===== src/rtl/ws2812_frame_arb.sv =====
// ws2812_frame_arb: shares one WS2812 serial driver between two pixel-frame sources.
// Round-robin arbitration of frame-refresh requests. Each cfg_start pixel request is
// answered from the granted source one clock later. The WS2812 latch gap is enforced
// before the next frame.
//
// Build option: define WS_WDOG_EN to add a FEED/DRAIN watchdog that aborts a stalled
// frame and pulses wdog_err. Without it, wdog_err is tied low.
//
// Ports:
//   sys_clk, sys_rst        clock; synchronous active-high reset
//   req_a, req_b            level frame-refresh requests (A = draw path, B = pattern gen)
//   gnt_a, gnt_b            ownership of the current frame
//   pix_idx                 pixel index presented to the granted source
//   pix_data_a, pix_data_b  {G,R,B} pixel from each source, combinational from pix_idx
//   ws2812_start            one-cycle frame start to ws2812_ctrl
//   cfg_start               pixel request pulse from ws2812_ctrl
//   cfg_num, cfg_data       served pixel index/data, held until the next request
//   tx_done                 last bit shifted out by ws2812_ctrl
//   busy                    high in every state except IDLE
//   wdog_err                one-cycle watchdog abort pulse
module ws2812_frame_arb #(
    parameter int unsigned NUM_LED  = 64,
    parameter int unsigned LED_W    = 6,
    parameter int unsigned GAP_CYC  = 15000,
    parameter int unsigned WDOG_CYC = 2000000
) (
    input  logic             sys_clk,
    input  logic             sys_rst,
    input  logic             req_a,
    input  logic             req_b,
    output logic             gnt_a,
    output logic             gnt_b,
    output logic [LED_W-1:0] pix_idx,
    input  logic [23:0]      pix_data_a,
    input  logic [23:0]      pix_data_b,
    output logic             ws2812_start,
    input  logic             cfg_start,
    output logic [LED_W-1:0] cfg_num,
    output logic [23:0]      cfg_data,
    input  logic             tx_done,
    output logic             busy,
    output logic             wdog_err
);

    localparam int unsigned GAP_W = $clog2(GAP_CYC + 1);
    localparam logic [LED_W-1:0] LAST_IDX = LED_W'(NUM_LED - 1);
    localparam logic [GAP_W-1:0] GAP_LAST = GAP_W'(GAP_CYC - 1);

    typedef enum logic [2:0] {
        S_IDLE,
        S_ARB,
        S_START,
        S_FEED,
        S_DRAIN,
        S_GAP
    } state_e;

    state_e             state_q, state_d;
    logic               last_b_q, last_b_d;     // 1: previous grant went to B
    logic               gnt_a_q, gnt_a_d;
    logic               gnt_b_q, gnt_b_d;
    logic [LED_W-1:0]   pix_idx_q, pix_idx_d;
    logic               start_q, start_d;
    logic [LED_W-1:0]   cfg_num_q, cfg_num_d;
    logic [23:0]        cfg_data_q, cfg_data_d;
    logic               busy_q, busy_d;
    logic [GAP_W-1:0]   gap_cnt_q, gap_cnt_d;
    logic               grant_b;

`ifdef WS_WDOG_EN
    localparam int unsigned WDOG_W = $clog2(WDOG_CYC + 1);
    localparam logic [WDOG_W-1:0] WDOG_LAST = WDOG_W'(WDOG_CYC - 1);

    logic [WDOG_W-1:0]  wdog_cnt_q, wdog_cnt_d;
    logic               wdog_err_q, wdog_err_d;
`endif

    // Next-state and registered-output computation
    always_comb begin
        state_d    = state_q;
        last_b_d   = last_b_q;
        gnt_a_d    = gnt_a_q;
        gnt_b_d    = gnt_b_q;
        pix_idx_d  = pix_idx_q;
        start_d    = 1'b0;
        cfg_num_d  = cfg_num_q;
        cfg_data_d = cfg_data_q;
        gap_cnt_d  = '0;
        // On a tie the source that did not own the last frame wins
        grant_b    = req_b && (!req_a || !last_b_q);

        case (state_q)
            S_IDLE: begin
                if (req_a || req_b) begin
                    state_d = S_ARB;
                end
            end
            S_ARB: begin
                if (!req_a && !req_b) begin
                    state_d = S_IDLE;
                end else begin
                    gnt_a_d   = !grant_b;
                    gnt_b_d   = grant_b;
                    last_b_d  = grant_b;
                    pix_idx_d = '0;
                    start_d   = 1'b1;
                    state_d   = S_START;
                end
            end
            S_START: begin
                state_d = S_FEED;
            end
            S_FEED: begin
                if (cfg_start) begin
                    cfg_num_d  = pix_idx_q;
                    cfg_data_d = gnt_b_q ? pix_data_b : pix_data_a;
                    // The last pixel parks the index instead of wrapping
                    if (pix_idx_q == LAST_IDX) begin
                        state_d = S_DRAIN;
                    end else begin
                        pix_idx_d = pix_idx_q + LED_W'(1);
                    end
                end
            end
            S_DRAIN: begin
                if (tx_done) begin
                    state_d = S_GAP;
                end
            end
            S_GAP: begin
                if (gap_cnt_q == GAP_LAST) begin
                    gnt_a_d = 1'b0;
                    gnt_b_d = 1'b0;
                    state_d = S_IDLE;
                end else begin
                    gap_cnt_d = gap_cnt_q + GAP_W'(1);
                end
            end
            default: begin
                state_d = S_IDLE;
            end
        endcase

`ifdef WS_WDOG_EN
        // Stall timer: restarts on every sign of life from ws2812_ctrl
        wdog_cnt_d = '0;
        wdog_err_d = 1'b0;
        if ((state_q == S_FEED) || (state_q == S_DRAIN)) begin
            if (cfg_start || tx_done) begin
                wdog_cnt_d = '0;
            end else if (wdog_cnt_q == WDOG_LAST) begin
                wdog_err_d = 1'b1;
                state_d    = S_GAP;
            end else begin
                wdog_cnt_d = wdog_cnt_q + WDOG_W'(1);
            end
        end
`endif

        busy_d = (state_d != S_IDLE);
    end

    // State and output registers
    always_ff @(posedge sys_clk) begin
        if (sys_rst) begin
            state_q    <= S_IDLE;
            last_b_q   <= 1'b1;
            gnt_a_q    <= 1'b0;
            gnt_b_q    <= 1'b0;
            pix_idx_q  <= '0;
            start_q    <= 1'b0;
            cfg_num_q  <= '0;
            cfg_data_q <= '0;
            busy_q     <= 1'b0;
            gap_cnt_q  <= '0;
        end else begin
            state_q    <= state_d;
            last_b_q   <= last_b_d;
            gnt_a_q    <= gnt_a_d;
            gnt_b_q    <= gnt_b_d;
            pix_idx_q  <= pix_idx_d;
            start_q    <= start_d;
            cfg_num_q  <= cfg_num_d;
            cfg_data_q <= cfg_data_d;
            busy_q     <= busy_d;
            gap_cnt_q  <= gap_cnt_d;
        end
    end

`ifdef WS_WDOG_EN
    // Watchdog registers
    always_ff @(posedge sys_clk) begin
        if (sys_rst) begin
            wdog_cnt_q <= '0;
            wdog_err_q <= 1'b0;
        end else begin
            wdog_cnt_q <= wdog_cnt_d;
            wdog_err_q <= wdog_err_d;
        end
    end

    assign wdog_err = wdog_err_q;
`else
    // WDOG_CYC only matters when the watchdog is built in
    assign wdog_err = 1'b0 && (WDOG_CYC == 0);
`endif

    assign gnt_a        = gnt_a_q;
    assign gnt_b        = gnt_b_q;
    assign pix_idx      = pix_idx_q;
    assign ws2812_start = start_q;
    assign cfg_num      = cfg_num_q;
    assign cfg_data     = cfg_data_q;
    assign busy         = busy_q;

endmodule


===== config.mk =====
export PLATFORM = asap7
export DESIGN_NAME = ws2812_frame_arb
export DESIGN_NICKNAME = d
export VERILOG_FILES = /design/src/rtl/ws2812_frame_arb.sv
export SDC_FILE = /design/constraint.sdc
export NUM_CORES = 1
export LEC_CHECK = 0
export BUFFER_PORTS_ARGS = -buffer_cell BUFx2_ASAP7_75t_R
export CAP_MARGIN = 5
export CELL_PAD_IN_SITES_DETAIL_PLACEMENT = 0
export CELL_PAD_IN_SITES_GLOBAL_PLACEMENT = 2
export CORE_MARGIN = 1.5
export CORE_UTILIZATION = 36
export CORNER = WC
export CTS_BUF_LIST = BUFx2_ASAP7_75t_R
export DETAILED_ROUTE_END_ITERATION = 8
export PLACE_DENSITY = 0.95
export SYNTH_ARGS = -nofsm -noshare
export SYNTH_HDL_FRONTEND = slang
export SYNTH_SLANG_ARGS = --single-unit

===== constraint.sdc =====
# times in ps, capacitances in fF
create_clock -name sys_clk -period 1188 [get_ports sys_clk]
set_input_delay 237.6 -clock sys_clk [delete_from_list [all_inputs] [get_ports sys_clk]]
set_output_delay 237.6 -clock sys_clk [all_outputs]
set_load 1 [all_outputs]

==> impl_metrics.xml, run 1 <==
<?xml version="1.0" encoding="UTF-8"?>
<metrics>
  <group name="power">
    <metric name="power.static_leakage" unit="nW">648</metric>
    <metric name="ir_drop" unit="mV">0.776</metric>
    <metric name="power_density" unit="nW/um^2">1870</metric>
  </group>
  <group name="synth">
    <metric name="synth_largest_type_area_fraction" unit="%">38.9</metric>
    <metric name="yosysWarnings" unit="">1</metric>
    <metric name="postSynthCellCount" unit="">368</metric>
    <metric name="synthesis.nets" unit="">422</metric>
    <metric name="synth-seq-area-share" unit="%">38.9</metric>
    <metric name="ys_ff_latch" unit="">58</metric>
    <metric name="ys_types" unit="">29</metric>
    <metric name="yosysTopAreaCell" unit="">DFFHQNx1_ASAP7_75t_R</metric>
    <metric name="yosys-top-cells-area" unit="">DFFHQNx1_ASAP7_75t_R (39%), OA211x2_ASAP7_75t_R (8.6%), BUFx2_ASAP7_75t_R (8.6%)</metric>
    <metric name="syn-mean-instance-area" unit="um^2">0.118</metric>
    <metric name="syn_area" unit="um^2">43.5</metric>
  </group>
  <group name="place">
    <metric name="dp_slack" unit="ps">524</metric>
    <metric name="numPortBuffers" unit="">93</metric>
    <metric name="gp_routability_congestion" unit="">0.522</metric>
    <metric name="place_hpwl" unit="um">688</metric>
  </group>
  <group name="job">
    <metric name="drv.max_cap_violation_count" unit="">0</metric>
  </group>
  <group name="min_path">
    <metric name="holdCritPathClass" unit="">register to register</metric>
  </group>
  <group name="worst_setup_path">
    <metric name="timing.critical_path.required" unit="ps">950</metric>
    <metric name="worst_setup_path_start_kind" unit="">register</metric>
    <metric name="crit_path_top_delay_cell" unit="">DFFHQNx1_ASAP7_75t_R</metric>
    <metric name="worst-path-max-fanout" unit="">26</metric>
    <metric name="cp-end-kind" unit="">output port</metric>
    <metric name="critical_path_class" unit="">register to output port</metric>
    <metric name="critical_path.cell_chain" unit="">INVx1, BUFx2, BUFx2</metric>
    <metric name="timing.critical_path.mode_cell" unit="">BUFx2_ASAP7_75t_R</metric>
    <metric name="setup.reg_to_reg.worst_slack" unit="ps">736</metric>
    <metric name="slowest_delay" unit="ps">197</metric>
    <metric name="timing.critical_path.arrival" unit="ps">461</metric>
  </group>
  <group name="sta">
    <metric name="clock.fmax" unit="MHz">1430</metric>
    <metric name="final.min_clock_period" unit="ps">699</metric>
    <metric name="final.setup.tns" unit="ps">0</metric>
    <metric name="hold-worst-slack" unit="ps">76.0</metric>
    <metric name="slew_viol_final" unit="">0</metric>
    <metric name="period_share" unit="%">58.8</metric>
    <metric name="grt_setup_unrepaired" unit="">false</metric>
    <metric name="worst_slack" unit="ps">489</metric>
    <metric name="tightest_slew" unit="ps">269</metric>
    <metric name="final.setup_skew" unit="ps">9.76</metric>
    <metric name="timing.slew.headroom" unit="%">15.9</metric>
    <metric name="final_hold_violating_endpoints" unit="">0</metric>
    <metric name="setup_viol" unit="">0</metric>
  </group>
  <group name="floorplan">
    <metric name="fp.coreArea" unit="um^2">118</metric>
    <metric name="rows" unit="">40</metric>
    <metric name="floorplan.die.width" unit="um">14.0</metric>
    <metric name="die-area" unit="um^2">196</metric>
    <metric name="die_span_y" unit="um">14.0</metric>
    <metric name="ios" unit="">95</metric>
    <metric name="initial_core_util" unit="%">36.7</metric>
  </group>
  <group name="route">
    <metric name="drcViolationCount" unit="">0</metric>
    <metric name="drt-vias-per-instance" unit="">6.28</metric>
    <metric name="drt.antenna.violating_nets" unit="">0</metric>
    <metric name="drt_pass1_iterations" unit="">3</metric>
    <metric name="drtIter0Drc" unit="">61</metric>
    <metric name="routed_wl" unit="um">917</metric>
    <metric name="route.detailed.wl_per_inst" unit="um">1.81</metric>
    <metric name="vias" unit="">3177</metric>
  </group>
  <group name="clock_network">
    <metric name="cts.reportedPaths.clkPinSlew" unit="ps">45</metric>
    <metric name="cts_made_buffers" unit="">9</metric>
    <metric name="clock_tree.root_cell" unit="">BUFx2_ASAP7_75t_R</metric>
    <metric name="hold_buffers" unit="">0</metric>
    <metric name="postCtsSetupBuffers" unit="">0</metric>
    <metric name="cts_max_level" unit="">3</metric>
    <metric name="clock_sink_count" unit="">58</metric>
    <metric name="clock_latency" unit="ps">93</metric>
    <metric name="cts.repair.resized" unit="">0</metric>
    <metric name="cts_tree" unit="">done</metric>
    <metric name="cts.path.max_buffers" unit="">2</metric>
  </group>
  <group name="global_route">
    <metric name="grt.overflow.total" unit="">0</metric>
    <metric name="grtUsageTotal" unit="%">5.64</metric>
    <metric name="grt_first_pass_wirelength" unit="um">1430</metric>
    <metric name="grt_pass1_vias" unit="">3007</metric>
    <metric name="largest_net_degree_at_the_start_of_global_routing" unit="">58</metric>
  </group>
  <group name="status">
    <metric name="run_status" unit="">finished, final reports clean</metric>
  </group>
  <group name="cells_and_area">
    <metric name="drive_gt1_share" unit="%">45.3</metric>
    <metric name="num_antenna_cells" unit="">0</metric>
    <metric name="nets" unit="">475</metric>
    <metric name="area_growth_syn_to_layout" unit="%">15.0</metric>
  </group>
</metrics>
-- cell usage after synthesis --
cell	number
DFFHQNx1_ASAP7_75t_R	58
INVx1_ASAP7_75t_R	52
BUFx2_ASAP7_75t_R	51
NAND2x1_ASAP7_75t_R	37
OA211x2_ASAP7_75t_R	32
AND2x2_ASAP7_75t_R	30
AO21x1_ASAP7_75t_R	26
AND3x1_ASAP7_75t_R	17
OR3x1_ASAP7_75t_R	11
OR5x1_ASAP7_75t_R	8
OA21x2_ASAP7_75t_R	6
OR4x1_ASAP7_75t_R	6
OAI21x1_ASAP7_75t_R	5
OR2x2_ASAP7_75t_R	5
BUFx3_ASAP7_75t_R	3
AND4x1_ASAP7_75t_R	2
AND5x1_ASAP7_75t_R	2
AO32x1_ASAP7_75t_R	2
AOI211x1_ASAP7_75t_R	2
NOR3x1_ASAP7_75t_R	2
OR4x2_ASAP7_75t_R	2
XOR2x2_ASAP7_75t_R	2
AND4x2_ASAP7_75t_R	1
AO221x2_ASAP7_75t_R	1
AO22x2_ASAP7_75t_R	1
AO31x2_ASAP7_75t_R	1
AOI21x1_ASAP7_75t_R	1
NOR2x1_ASAP7_75t_R	1
TIELOx1_ASAP7_75t_R	1
-- report_power, final --
part / total (mW) / switching [mW] / internal [mW]
clock network: 0.0246 / 0.0166 / 0.00799
logic: 0.0175 / 0.00715 / 0.00984
registers: 0.0513 / 0.00199 / 0.0492
total: 0.0934 / 0.0258 / 0.0670
-- cells by family (layout without fill, tap and decap cells) --
group / after synthesis / after routing / share of synthesized area, %
AOI/OAI and AO/OA: 77 / 77 / 19.4
xor gates and xnor gates: 2 / 2 / 0.738
buffers and inverters: 106 / 164 / 14.4
DFF: 58 / 58 / 38.9
other: 1 / 1 / 0.101
and+or+nand+nor: 124 / 124 / 26.4
-- stage by stage --
| stage | area (um^2) | power (mW) | instances | utilization, % |
|---|---|---|---|---|
| after floorplan | 43.5 | 0.0669 | 368 | - |
| after global placement | 48.8 | 0.0708 | 490 | 41.2 |
| after detailed placement | 48.8 | 0.0709 | 490 | 41.2 |
| after CTS | 50.0 | 0.0944 | 506 | 42.2 |
| after global routing | 50.0 | 0.0970 | 506 | 42.2 |
| final | 50.0 | 0.0934 | 506 | 42.2 |
-- worst max-delay path, delay by kind of cell, from the launching register on --
family,cells,cell delay [ps]
buffers and inverters,3,167
flip-flops,1,197
-- routing by layer --
metal	GRT usage (%)	vias to the layer above	part of all wire (%)	wire, um
M1	-	1306	-	-
M2	12.8	1635	42	386
M3	10.5	170	45	412
M4	1.56	64	6.7	61
M5	2.78	2	6.2	57
M6	0	0	0	0
M7	0	-	0	0
-- flip-flops by register name, summed over array words and instances (netlist names) --
signal	flops
busy	1
cfg_data	24
cfg_num	6
gap_cnt_q	14
gnt_a	1
gnt_b	1
last_b_q	1
pix_idx	6
state_q	3
ws2812_start	1
-- final cells by class --
class                   count  area, um^2
clock buffers              10       0.729
clock inverters             6       0.408
fillers                   619        68.4
inverters                  52        2.27
multi-input cells         203        20.3
flip-flops and latches     58        16.9
well taps                  80        2.33
tie cells                   1      0.0437
repair buffers             96        7.01
-- worst paths after layout --
kind | from | end | cells after the start
setup / recovery | gnt_b$_SDFFE_PP0P_ | gnt_b | 3
hold / removal | last_b_q$_SDFFE_PP1P_ | last_b_q$_SDFFE_PP1P_ | 1
setup reg to reg | state_q[2]$_SDFF_PP0_ | cfg_data[2]$_SDFFE_PP0P_ | 5
hold reg to reg | last_b_q$_SDFFE_PP1P_ | last_b_q$_SDFFE_PP1P_ | 1
-- cells in the final DEF (no fill, tap or decap) --
cell                  synthesis  final
AND3x1_ASAP7_75t_R           17     17
OR2x2_ASAP7_75t_R             5      5
XOR2x2_ASAP7_75t_R            2      2
AOI211x1_ASAP7_75t_R          2      2
NOR2x1_ASAP7_75t_R            1      1
AND5x1_ASAP7_75t_R            2      2
OR4x1_ASAP7_75t_R             6      6
OR5x1_ASAP7_75t_R             8      8
DFFHQNx1_ASAP7_75t_R         58     58
AOI21x1_ASAP7_75t_R           1      1
OA21x2_ASAP7_75t_R            6      6
OA211x2_ASAP7_75t_R          32     32
TIELOx1_ASAP7_75t_R           1      1
INVx4_ASAP7_75t_R             0      1
INVx1_ASAP7_75t_R            52     52
NOR3x1_ASAP7_75t_R            2      2
BUFx2_ASAP7_75t_R            51    105
AO32x1_ASAP7_75t_R            2      2
AO221x2_ASAP7_75t_R           1      1
AO31x2_ASAP7_75t_R            1      1
OAI21x1_ASAP7_75t_R           5      5
INVx3_ASAP7_75t_R             0      2
AND4x1_ASAP7_75t_R            2      2
AND4x2_ASAP7_75t_R            1      1
AO22x2_ASAP7_75t_R            1      1
NAND2x1_ASAP7_75t_R          37     37
OR4x2_ASAP7_75t_R             2      2
INVx2_ASAP7_75t_R             0      3
OR3x1_ASAP7_75t_R            11     11
AND2x2_ASAP7_75t_R           30     30
BUFx3_ASAP7_75t_R             3      1
AO21x1_ASAP7_75t_R           26     26
No activity file was read; power rests on OpenSTA's default activity.
==> inputs of run 2 (changes only) <==
Settings changed: CORE_UTILIZATION 36 to 30, PLACE_DENSITY 0.95 to 0.86.
Clock period 1188 ps to 640 ps, I/O delays scaled along.
==> run 2 against run 1 <==
  * Register-to-register slack got worse by 520 ps
  * Utilization fell by 7.0 points
  * Sequential power rose by 84%
  * Via count rose by 0.25%
  * Sequential share of layout area fell by 0.13 points
  * Cell count rose by 1.4%
  * Die area rose by 16%
  * Worst hold slack got worse by 13 ps
  * Critical endpoint unchanged
  * Largest cell class unchanged
==> impl_metrics.xml, run 2 (synthesis gave the netlist of run 1 again) <==
<?xml version="1.0" encoding="UTF-8"?>
<metrics>
  <group name="worst_setup_path">
    <metric name="timing.critical_path.required" unit="ps">512</metric>
    <metric name="crit_path_top_delay_cell" unit="">DFFHQNx1_ASAP7_75t_R</metric>
    <metric name="path_delay_family" unit="">buffers and inverters</metric>
    <metric name="worst_setup_path_start_kind" unit="">register</metric>
    <metric name="timing.critical_path.arrival" unit="ps">337</metric>
    <metric name="slowest_delay" unit="ps">89</metric>
    <metric name="timing.critical_path.mode_cell" unit="">BUFx2_ASAP7_75t_R</metric>
    <metric name="path_depth_of_the_worst_reg2reg_path" unit="">4</metric>
    <metric name="worst-path-max-fanout" unit="">25</metric>
    <metric name="critical_path.cell_chain" unit="">INVx1, BUFx2, BUFx2</metric>
    <metric name="cp_num_buf_inv" unit="">3</metric>
    <metric name="worst_r2r_endpoint" unit="">gap_cnt_q[9]$_SDFF_PP0_</metric>
    <metric name="timing.rr.start" unit="">gap_cnt_q[0]$_SDFF_PP0_</metric>
    <metric name="critical_path_class" unit="">register to output port</metric>
    <metric name="cp-end-kind" unit="">output port</metric>
    <metric name="setup.reg_to_reg.worst_slack" unit="ps">216</metric>
  </group>
  <group name="power">
    <metric name="power.total" unit="mW">0.169</metric>
    <metric name="power.static_leakage" unit="nW">649</metric>
    <metric name="power_report.internal_total" unit="mW">0.122</metric>
    <metric name="p_switching" unit="mW">0.0464</metric>
    <metric name="clock_group_share_of_total_power" unit="%">24.9</metric>
    <metric name="power.share.combinational" unit="%">19.3</metric>
    <metric name="power_frac_seq" unit="%">55.8</metric>
    <metric name="power_density" unit="nW/um^2">3370</metric>
    <metric name="ir_drop" unit="mV">0.736</metric>
    <metric name="switching_share" unit="%">27.4</metric>
  </group>
  <group name="clock_network">
    <metric name="cts.repair.resized" unit="">0</metric>
    <metric name="clock_sink_count" unit="">58</metric>
    <metric name="hold_buffers" unit="">0</metric>
    <metric name="postCtsSetupBuffers" unit="">0</metric>
    <metric name="cts_tree" unit="">done</metric>
    <metric name="clock_latency" unit="ps">93</metric>
    <metric name="cts_made_buffers" unit="">9</metric>
    <metric name="clock_tree.root_cell" unit="">BUFx2_ASAP7_75t_R</metric>
    <metric name="cts.reportedPaths.clkPinSlew" unit="ps">47</metric>
    <metric name="cts_max_level" unit="">3</metric>
    <metric name="cts.path.max_buffers" unit="">2</metric>
  </group>
  <group name="cells_and_area">
    <metric name="num_antenna_cells" unit="">0</metric>
    <metric name="area_growth_syn_to_layout" unit="%">15.4</metric>
    <metric name="nets" unit="">476</metric>
    <metric name="largest_register_ff_count" unit="">24</metric>
    <metric name="mostFrequentLayoutCells" unit="">BUFx2_ASAP7_75t_R (105), DFFHQNx1_ASAP7_75t_R (58), INVx1_ASAP7_75t_R (52), NAND2x1_ASAP7_75t_R (37), OA211x2_ASAP7_75t_R (32)</metric>
    <metric name="layout.cells.most_common" unit="">BUFx2_ASAP7_75t_R</metric>
    <metric name="drive_gt1_share" unit="%">45.2</metric>
  </group>
  <group name="floorplan">
    <metric name="die-area" unit="um^2">226</metric>
    <metric name="ios" unit="">95</metric>
    <metric name="floorplan.die.width" unit="um">15.0</metric>
    <metric name="initial_core_util" unit="%">30.5</metric>
    <metric name="rows" unit="">44</metric>
    <metric name="die_span_y" unit="um">15.0</metric>
    <metric name="fp.coreArea" unit="um^2">142</metric>
  </group>
  <group name="sta">
    <metric name="final_hold_violating_endpoints" unit="">0</metric>
    <metric name="period_share" unit="%">72.7</metric>
    <metric name="final.setup.tns" unit="ps">0</metric>
    <metric name="clock.fmax" unit="MHz">2150</metric>
    <metric name="slew_viol_final" unit="">0</metric>
    <metric name="timing.slew.headroom" unit="%">56.8</metric>
    <metric name="setup_viol" unit="">0</metric>
    <metric name="final.setup_skew" unit="ps">9.57</metric>
    <metric name="tightest_slew" unit="ps">138</metric>
    <metric name="final.min_clock_period" unit="ps">465</metric>
    <metric name="worst_slack" unit="ps">175</metric>
    <metric name="grt_setup_unrepaired" unit="">false</metric>
  </group>
  <group name="route">
    <metric name="routed_wl" unit="um">922</metric>
    <metric name="drt_pass1_iterations" unit="">3</metric>
    <metric name="drtIter0Drc" unit="">63</metric>
    <metric name="drt-vias-per-instance" unit="">6.21</metric>
    <metric name="top_layer_reached_by_signal_wires" unit="">M5</metric>
    <metric name="drt.antenna.violating_nets" unit="">0</metric>
    <metric name="drcViolationCount" unit="">0</metric>
    <metric name="wl_m2" unit="um">427</metric>
    <metric name="m4_wirelength" unit="um">73</metric>
    <metric name="m3_wirelength" unit="um">371</metric>
    <metric name="route.detailed.wl_per_inst" unit="um">1.80</metric>
    <metric name="vias" unit="">3185</metric>
  </group>
  <group name="global_route">
    <metric name="grtUsageTotal" unit="%">4.98</metric>
    <metric name="grt_pass1_vias" unit="">3053</metric>
    <metric name="grt.overflow.total" unit="">0</metric>
    <metric name="largest_net_degree_at_the_start_of_global_routing" unit="">58</metric>
    <metric name="grt_first_pass_wirelength" unit="um">1470</metric>
  </group>
  <group name="place">
    <metric name="gp_routability_congestion" unit="">0.541</metric>
    <metric name="numPortBuffers" unit="">93</metric>
    <metric name="dp_slack" unit="ps">184</metric>
    <metric name="place_hpwl" unit="um">675</metric>
  </group>
  <group name="job">
    <metric name="drv.max_cap_violation_count" unit="">0</metric>
  </group>
  <group name="min_path">
    <metric name="min_delay_path_depth" unit="">2</metric>
    <metric name="worst_hold_startpoint" unit="">sys_rst</metric>
    <metric name="min_delay_worst_endpoint" unit="">cfg_num[0]$_SDFFE_PP0P_</metric>
    <metric name="holdCritPathClass" unit="">input pin to register</metric>
  </group>
  <group name="status">
    <metric name="run_status" unit="">finished, final reports clean</metric>
  </group>
</metrics>
==> run 2: cell count changes in the layout (fill, tap and decap cells not counted) <==
cell	previous run	this run
BUFx6f_ASAP7_75t_R	0	1
INVx4_ASAP7_75t_R	1	0
INVx3_ASAP7_75t_R	2	1
INVx2_ASAP7_75t_R	3	4
BUFx3_ASAP7_75t_R	1	0
==> run 2: power groups by stage <==
stage	combinational, mW	sequential (mW)	clock [mW]
after global routing	0.0348	0.0947	0.0464
after global placement	0.0328	0.0982	0
after CTS	0.0330	0.0944	0.0434
after detailed placement	0.0327	0.0981	0
final	0.0326	0.0945	0.0421
after floorplan	0.0258	0.0978	0
==> run 2: final cells by class <==
| type | instances | area, um^2 |
|---|---|---|
| Multi-Input combinational cell | 203 | 20.3 |
| Inverter | 52 | 2.27 |
| Clock inverter | 5 | 0.306 |
| Clock buffer | 9 | 0.656 |
| Tie cell | 1 | 0.0437 |
| Fill cell | 729 | 92.3 |
| Sequential cell | 58 | 16.9 |
| Tap cell | 88 | 2.57 |
| Timing Repair Buffer | 97 | 7.14 |
==> run 2: metrics by stage <==
stage | std cells | area [um^2] | hold slack [ps] | utilization, %
floorplan | 368 | 43.5 | 73.9 | -
global placement | 499 | 49.2 | 75.4 | 34.5
detailed placement | 499 | 49.2 | 76.2 | 34.5
CTS | 513 | 50.2 | 59.0 | 35.2
global route | 513 | 50.2 | 53.9 | 35.2
finish | 513 | 50.2 | 62.8 | 35.2
==> run 2: worst max-delay path by stage <==
stage,cells after the start,start,endpoint
2_1_floorplan,7,cfg_start,cfg_data[18]$_SDFFE_PP0P_
3_3_place_gp,5,sys_rst,pix_idx[4]$_SDFFE_PP0P_
3_5_place_dp,5,sys_rst,pix_idx[4]$_SDFFE_PP0P_
4_1_cts,3,gnt_b$_SDFFE_PP0P_,gnt_b
5_1_grt,3,gnt_b$_SDFFE_PP0P_,gnt_b
6_report,3,gnt_b$_SDFFE_PP0P_,gnt_b
==> run 2: per-layer routing <==
| layer | up-vias | global-route usage, % |
|---|---|---|
| M7 | - | 0 |
| M6 | 0 | 0 |
| M5 | 0 | 2.39 |
| M4 | 57 | 1.66 |
| M3 | 185 | 8.50 |
| M2 | 1637 | 12.0 |
| M1 | 1306 | - |
==> inputs of run 3 (changes only) <==
Settings changed: ABC_AREA from default to 1.
Clock period 640 ps to 402 ps, I/O delays scaled along.
==> run 3 against run 2 <==
  * Total power is 66% higher
  * Routed wire length is 4.9% higher
  * First-iteration DRC count is 60% lower
  * Clock power is 74% higher
  * Count of clock-buffer cells in the layout is 1 higher
  * Clock skew is 0.63 ps higher
  * Combinational power is 85% higher
  * Sequential power is 57% higher
  * Largest power group unchanged
  * Register-to-register slack worse by 200 ps
  * Final area is 7.8% higher
  * Utilization is 2.6 points higher
  * Critical path type is now register to register
  * Die area is 0.83% higher
==> impl_metrics.xml, run 3 <==
<?xml version="1.0" encoding="UTF-8"?>
<metrics>
  <group name="status">
    <metric name="run_status" unit="">finished, final reports clean</metric>
  </group>
  <group name="global_route">
    <metric name="grt_first_pass_wirelength" unit="um">1530</metric>
    <metric name="grt.overflow.total" unit="">0</metric>
    <metric name="gr-usage-m2" unit="%">13.1</metric>
    <metric name="grt_pass1_vias" unit="">3142</metric>
    <metric name="grt_util_m4" unit="%">2.23</metric>
    <metric name="grtUsageTotal" unit="%">5.23</metric>
    <metric name="gr-max-usage-layer" unit="">M2</metric>
    <metric name="largest_net_degree_at_the_start_of_global_routing" unit="">31</metric>
    <metric name="globalRoutem3Util" unit="%">8.63</metric>
  </group>
  <group name="sta">
    <metric name="final_hold_violating_endpoints" unit="">0</metric>
    <metric name="grt_setup_unrepaired" unit="">false</metric>
    <metric name="setup_viol" unit="">0</metric>
    <metric name="final.setup_skew" unit="ps">10.2</metric>
    <metric name="timing.slew.headroom" unit="%">60.0</metric>
    <metric name="slew_viol_final" unit="">0</metric>
    <metric name="worst_slack" unit="ps">16.2</metric>
    <metric name="clock.fmax" unit="MHz">2590</metric>
    <metric name="final.setup.tns" unit="ps">0</metric>
    <metric name="period_share" unit="%">96.0</metric>
    <metric name="tightest_slew" unit="ps">128</metric>
    <metric name="final.min_clock_period" unit="ps">386</metric>
  </group>
  <group name="clock_network">
    <metric name="cts_made_buffers" unit="">9</metric>
    <metric name="clock_latency" unit="ps">95</metric>
    <metric name="cts.path.max_buffers" unit="">2</metric>
    <metric name="clock_tree.root_cell" unit="">BUFx2_ASAP7_75t_R</metric>
    <metric name="cts_max_level" unit="">3</metric>
    <metric name="cts_tree" unit="">done</metric>
    <metric name="cts.reportedPaths.clkPinSlew" unit="ps">50</metric>
    <metric name="clock_sink_count" unit="">58</metric>
  </group>
  <group name="worst_setup_path">
    <metric name="cp-end-kind" unit="">register</metric>
    <metric name="crit_path_top_delay_cell" unit="">DFFHQNx1_ASAP7_75t_R</metric>
    <metric name="worst_setup_path_start_kind" unit="">register</metric>
    <metric name="timing.critical_path.required" unit="ps">475</metric>
    <metric name="timing.critical_path.arrival" unit="ps">458</metric>
    <metric name="path_delay_family" unit="">simple AND/OR/NAND/NOR gates</metric>
    <metric name="timing.critical_path.mode_cell" unit="">NAND2x1_ASAP7_75t_R</metric>
    <metric name="worst-path-max-fanout" unit="">30</metric>
    <metric name="critical_path.cell_chain" unit="">NAND2x1, NOR2x1, BUFx3, NAND2x1, OA211x2</metric>
    <metric name="critical_path_class" unit="">register to register</metric>
    <metric name="slowest_delay" unit="ps">117</metric>
    <metric name="cp_num_buf_inv" unit="">1</metric>
  </group>
  <group name="place">
    <metric name="place_hpwl" unit="um">744</metric>
    <metric name="placed_cell_area" unit="um^2">52.9</metric>
    <metric name="placed_cells" unit="">545</metric>
    <metric name="dp_slack" unit="ps">22.2</metric>
    <metric name="numPortBuffers" unit="">93</metric>
    <metric name="gp_routability_congestion" unit="">0.579</metric>
  </group>
  <group name="synth">
    <metric name="synth_largest_type_area_fraction" unit="%">38.5</metric>
    <metric name="postSynthCellCount" unit="">370</metric>
    <metric name="yosysTopAreaCell" unit="">DFFHQNx1_ASAP7_75t_R</metric>
    <metric name="syn_area" unit="um^2">43.9</metric>
    <metric name="ys_ff_latch" unit="">58</metric>
    <metric name="yosys-top-cells-area" unit="">DFFHQNx1_ASAP7_75t_R (39%), OA21x2_ASAP7_75t_R (15%), INVx1_ASAP7_75t_R (6.5%)</metric>
    <metric name="asyncSetResetFlopFracSynth" unit="%">0</metric>
    <metric name="synthFlopType" unit="">DFFHQNx1_ASAP7_75t_R</metric>
    <metric name="ys_types" unit="">29</metric>
    <metric name="synthTopCellsByCount" unit="">INVx1_ASAP7_75t_R (65), OA21x2_ASAP7_75t_R (63), DFFHQNx1_ASAP7_75t_R (58), AND2x2_ASAP7_75t_R (29), AO21x1_ASAP7_75t_R (29)</metric>
    <metric name="syn-mean-instance-area" unit="um^2">0.119</metric>
    <metric name="synthesis.nets" unit="">424</metric>
    <metric name="synthMostInstantiatedCell" unit="">INVx1_ASAP7_75t_R</metric>
    <metric name="synth-seq-area-share" unit="%">38.5</metric>
    <metric name="yosysWarnings" unit="">1</metric>
  </group>
  <group name="cells_and_area">
    <metric name="instances_no_fill" unit="">561</metric>
    <metric name="nets" unit="">522</metric>
    <metric name="largest_register_ff_count" unit="">24</metric>
    <metric name="layout.cells.most_common" unit="">BUFx2_ASAP7_75t_R</metric>
    <metric name="final_design_area_no_fill" unit="um^2">54.1</metric>
    <metric name="num_antenna_cells" unit="">0</metric>
    <metric name="fillerInstances" unit="">740</metric>
    <metric name="area_growth_syn_to_layout" unit="%">23.1</metric>
    <metric name="drive_gt1_share" unit="%">49.3</metric>
    <metric name="mostFrequentLayoutCells" unit="">BUFx2_ASAP7_75t_R (110), INVx1_ASAP7_75t_R (64), OA21x2_ASAP7_75t_R (63), DFFHQNx1_ASAP7_75t_R (58)</metric>
  </group>
  <group name="route">
    <metric name="drcViolationCount" unit="">0</metric>
    <metric name="drt-vias-per-instance" unit="">5.84</metric>
    <metric name="drtIter0Drc" unit="">25</metric>
    <metric name="drt.antenna.violating_nets" unit="">0</metric>
    <metric name="routed_wl" unit="um">967</metric>
    <metric name="vias" unit="">3277</metric>
    <metric name="route.detailed.wl_per_inst" unit="um">1.72</metric>
    <metric name="drt_pass1_iterations" unit="">4</metric>
  </group>
  <group name="floorplan">
    <metric name="floorplan.die.width" unit="um">15.1</metric>
    <metric name="rows" unit="">44</metric>
    <metric name="die_span_y" unit="um">15.1</metric>
    <metric name="ios" unit="">95</metric>
    <metric name="fp.coreArea" unit="um^2">143</metric>
    <metric name="die-area" unit="um^2">228</metric>
    <metric name="initial_core_util" unit="%">30.7</metric>
  </group>
  <group name="power">
    <metric name="power.static_leakage" unit="nW">714</metric>
    <metric name="ir_drop" unit="mV">1.13</metric>
    <metric name="power_density" unit="nW/um^2">5210</metric>
  </group>
  <group name="job">
    <metric name="drv.max_cap_violation_count" unit="">0</metric>
  </group>
  <group name="min_path">
    <metric name="holdCritPathClass" unit="">input pin to register</metric>
  </group>
</metrics>
run 3: cells by family after synthesis:
| family | Yosys count | share of synthesized area, % |
|---|---|---|
| flip-flops | 58 | 38.5 |
| other | 1 | 0.0996 |
| AO/OA/AOI/OAI | 118 | 27.2 |
| XOR/XNOR | 1 | 0.365 |
| AND/OR/NAND/NOR | 105 | 23.6 |
| buffers and inverters | 87 | 10.2 |
run 3: area by class of cell:
cell class	count	area (um^2)	share of cell area, %
Inverter	70	3.21	5.93
Sequential cell	58	16.9	31.3
Multi-Input combinational cell	224	22.5	41.5
Tie cell	1	0.0437	0.0809
Tap cell	88	2.57	4.75
Clock inverter	6	0.394	0.728
Timing Repair Buffer	104	7.76	14.3
Clock buffer	10	0.729	1.35
run 3: timing repair:
item / 4_1_cts / 5_1_grt
hold buffers: 0 / 0
gates resized for setup: 1 / 0
setup endpoints to repair: 1 / 0
setup buffers: 0 / 0
run 3: tightest hold or removal path: stages:
cell,delay [ps]
BUFx2_ASAP7_75t_R,23
BUFx2_ASAP7_75t_R,39
AOI21x1_ASAP7_75t_R,17
run 3: path summary, 6_finish.rpt:
kind,startpoint,to,slack (ps),cells past startpoint
min reg2reg,gnt_a$_SDFFE_PP0P_,gnt_a$_SDFFE_PP0P_,94,3
max reg2reg,state_q[2]$_SDFF_PP0_,cfg_num[0]$_SDFFE_PP0P_,16,5
max,state_q[2]$_SDFF_PP0_,cfg_num[0]$_SDFFE_PP0P_,16,5
min,sys_rst,pix_idx[0]$_SDFFE_PP0P_,38,3
run 3: where the power goes:
| group | total (mW) | leakage, nW | switching, mW | internal [mW] |
|---|---|---|---|---|
| logic | 0.0602 | 551 | 0.0288 | 0.0309 |
| registers | 0.148 | 149 | 0.00295 | 0.145 |
| clock network | 0.0733 | 14.7 | 0.0500 | 0.0233 |
run 3: routing by layer:
layer / routed length, um / part of all wire (%) / up-vias
M6: 0 / 0 / 0
M4: 93 / 9.6 / 50
M5: 36 / 3.7 / 0
M1: - / - / 1368
M2: 446 / 46 / 1706
M3: 391 / 40 / 153
M7: 0 / 0 / -
run 3: metrics by stage:
| stage | utilization, % | hold slack [ps] | total power, mW |
|---|---|---|---|
| 6_report | 37.8 | 38.2 | 0.282 |
| 4_1_cts | 37.8 | 33.2 | 0.285 |
| 2_1_floorplan | - | 95.5 | 0.197 |
| 3_3_place_gp | 37.0 | 94.0 | 0.215 |
| 3_5_place_dp | 37.0 | 95.4 | 0.215 |
| 5_1_grt | 37.8 | 29.4 | 0.293 |
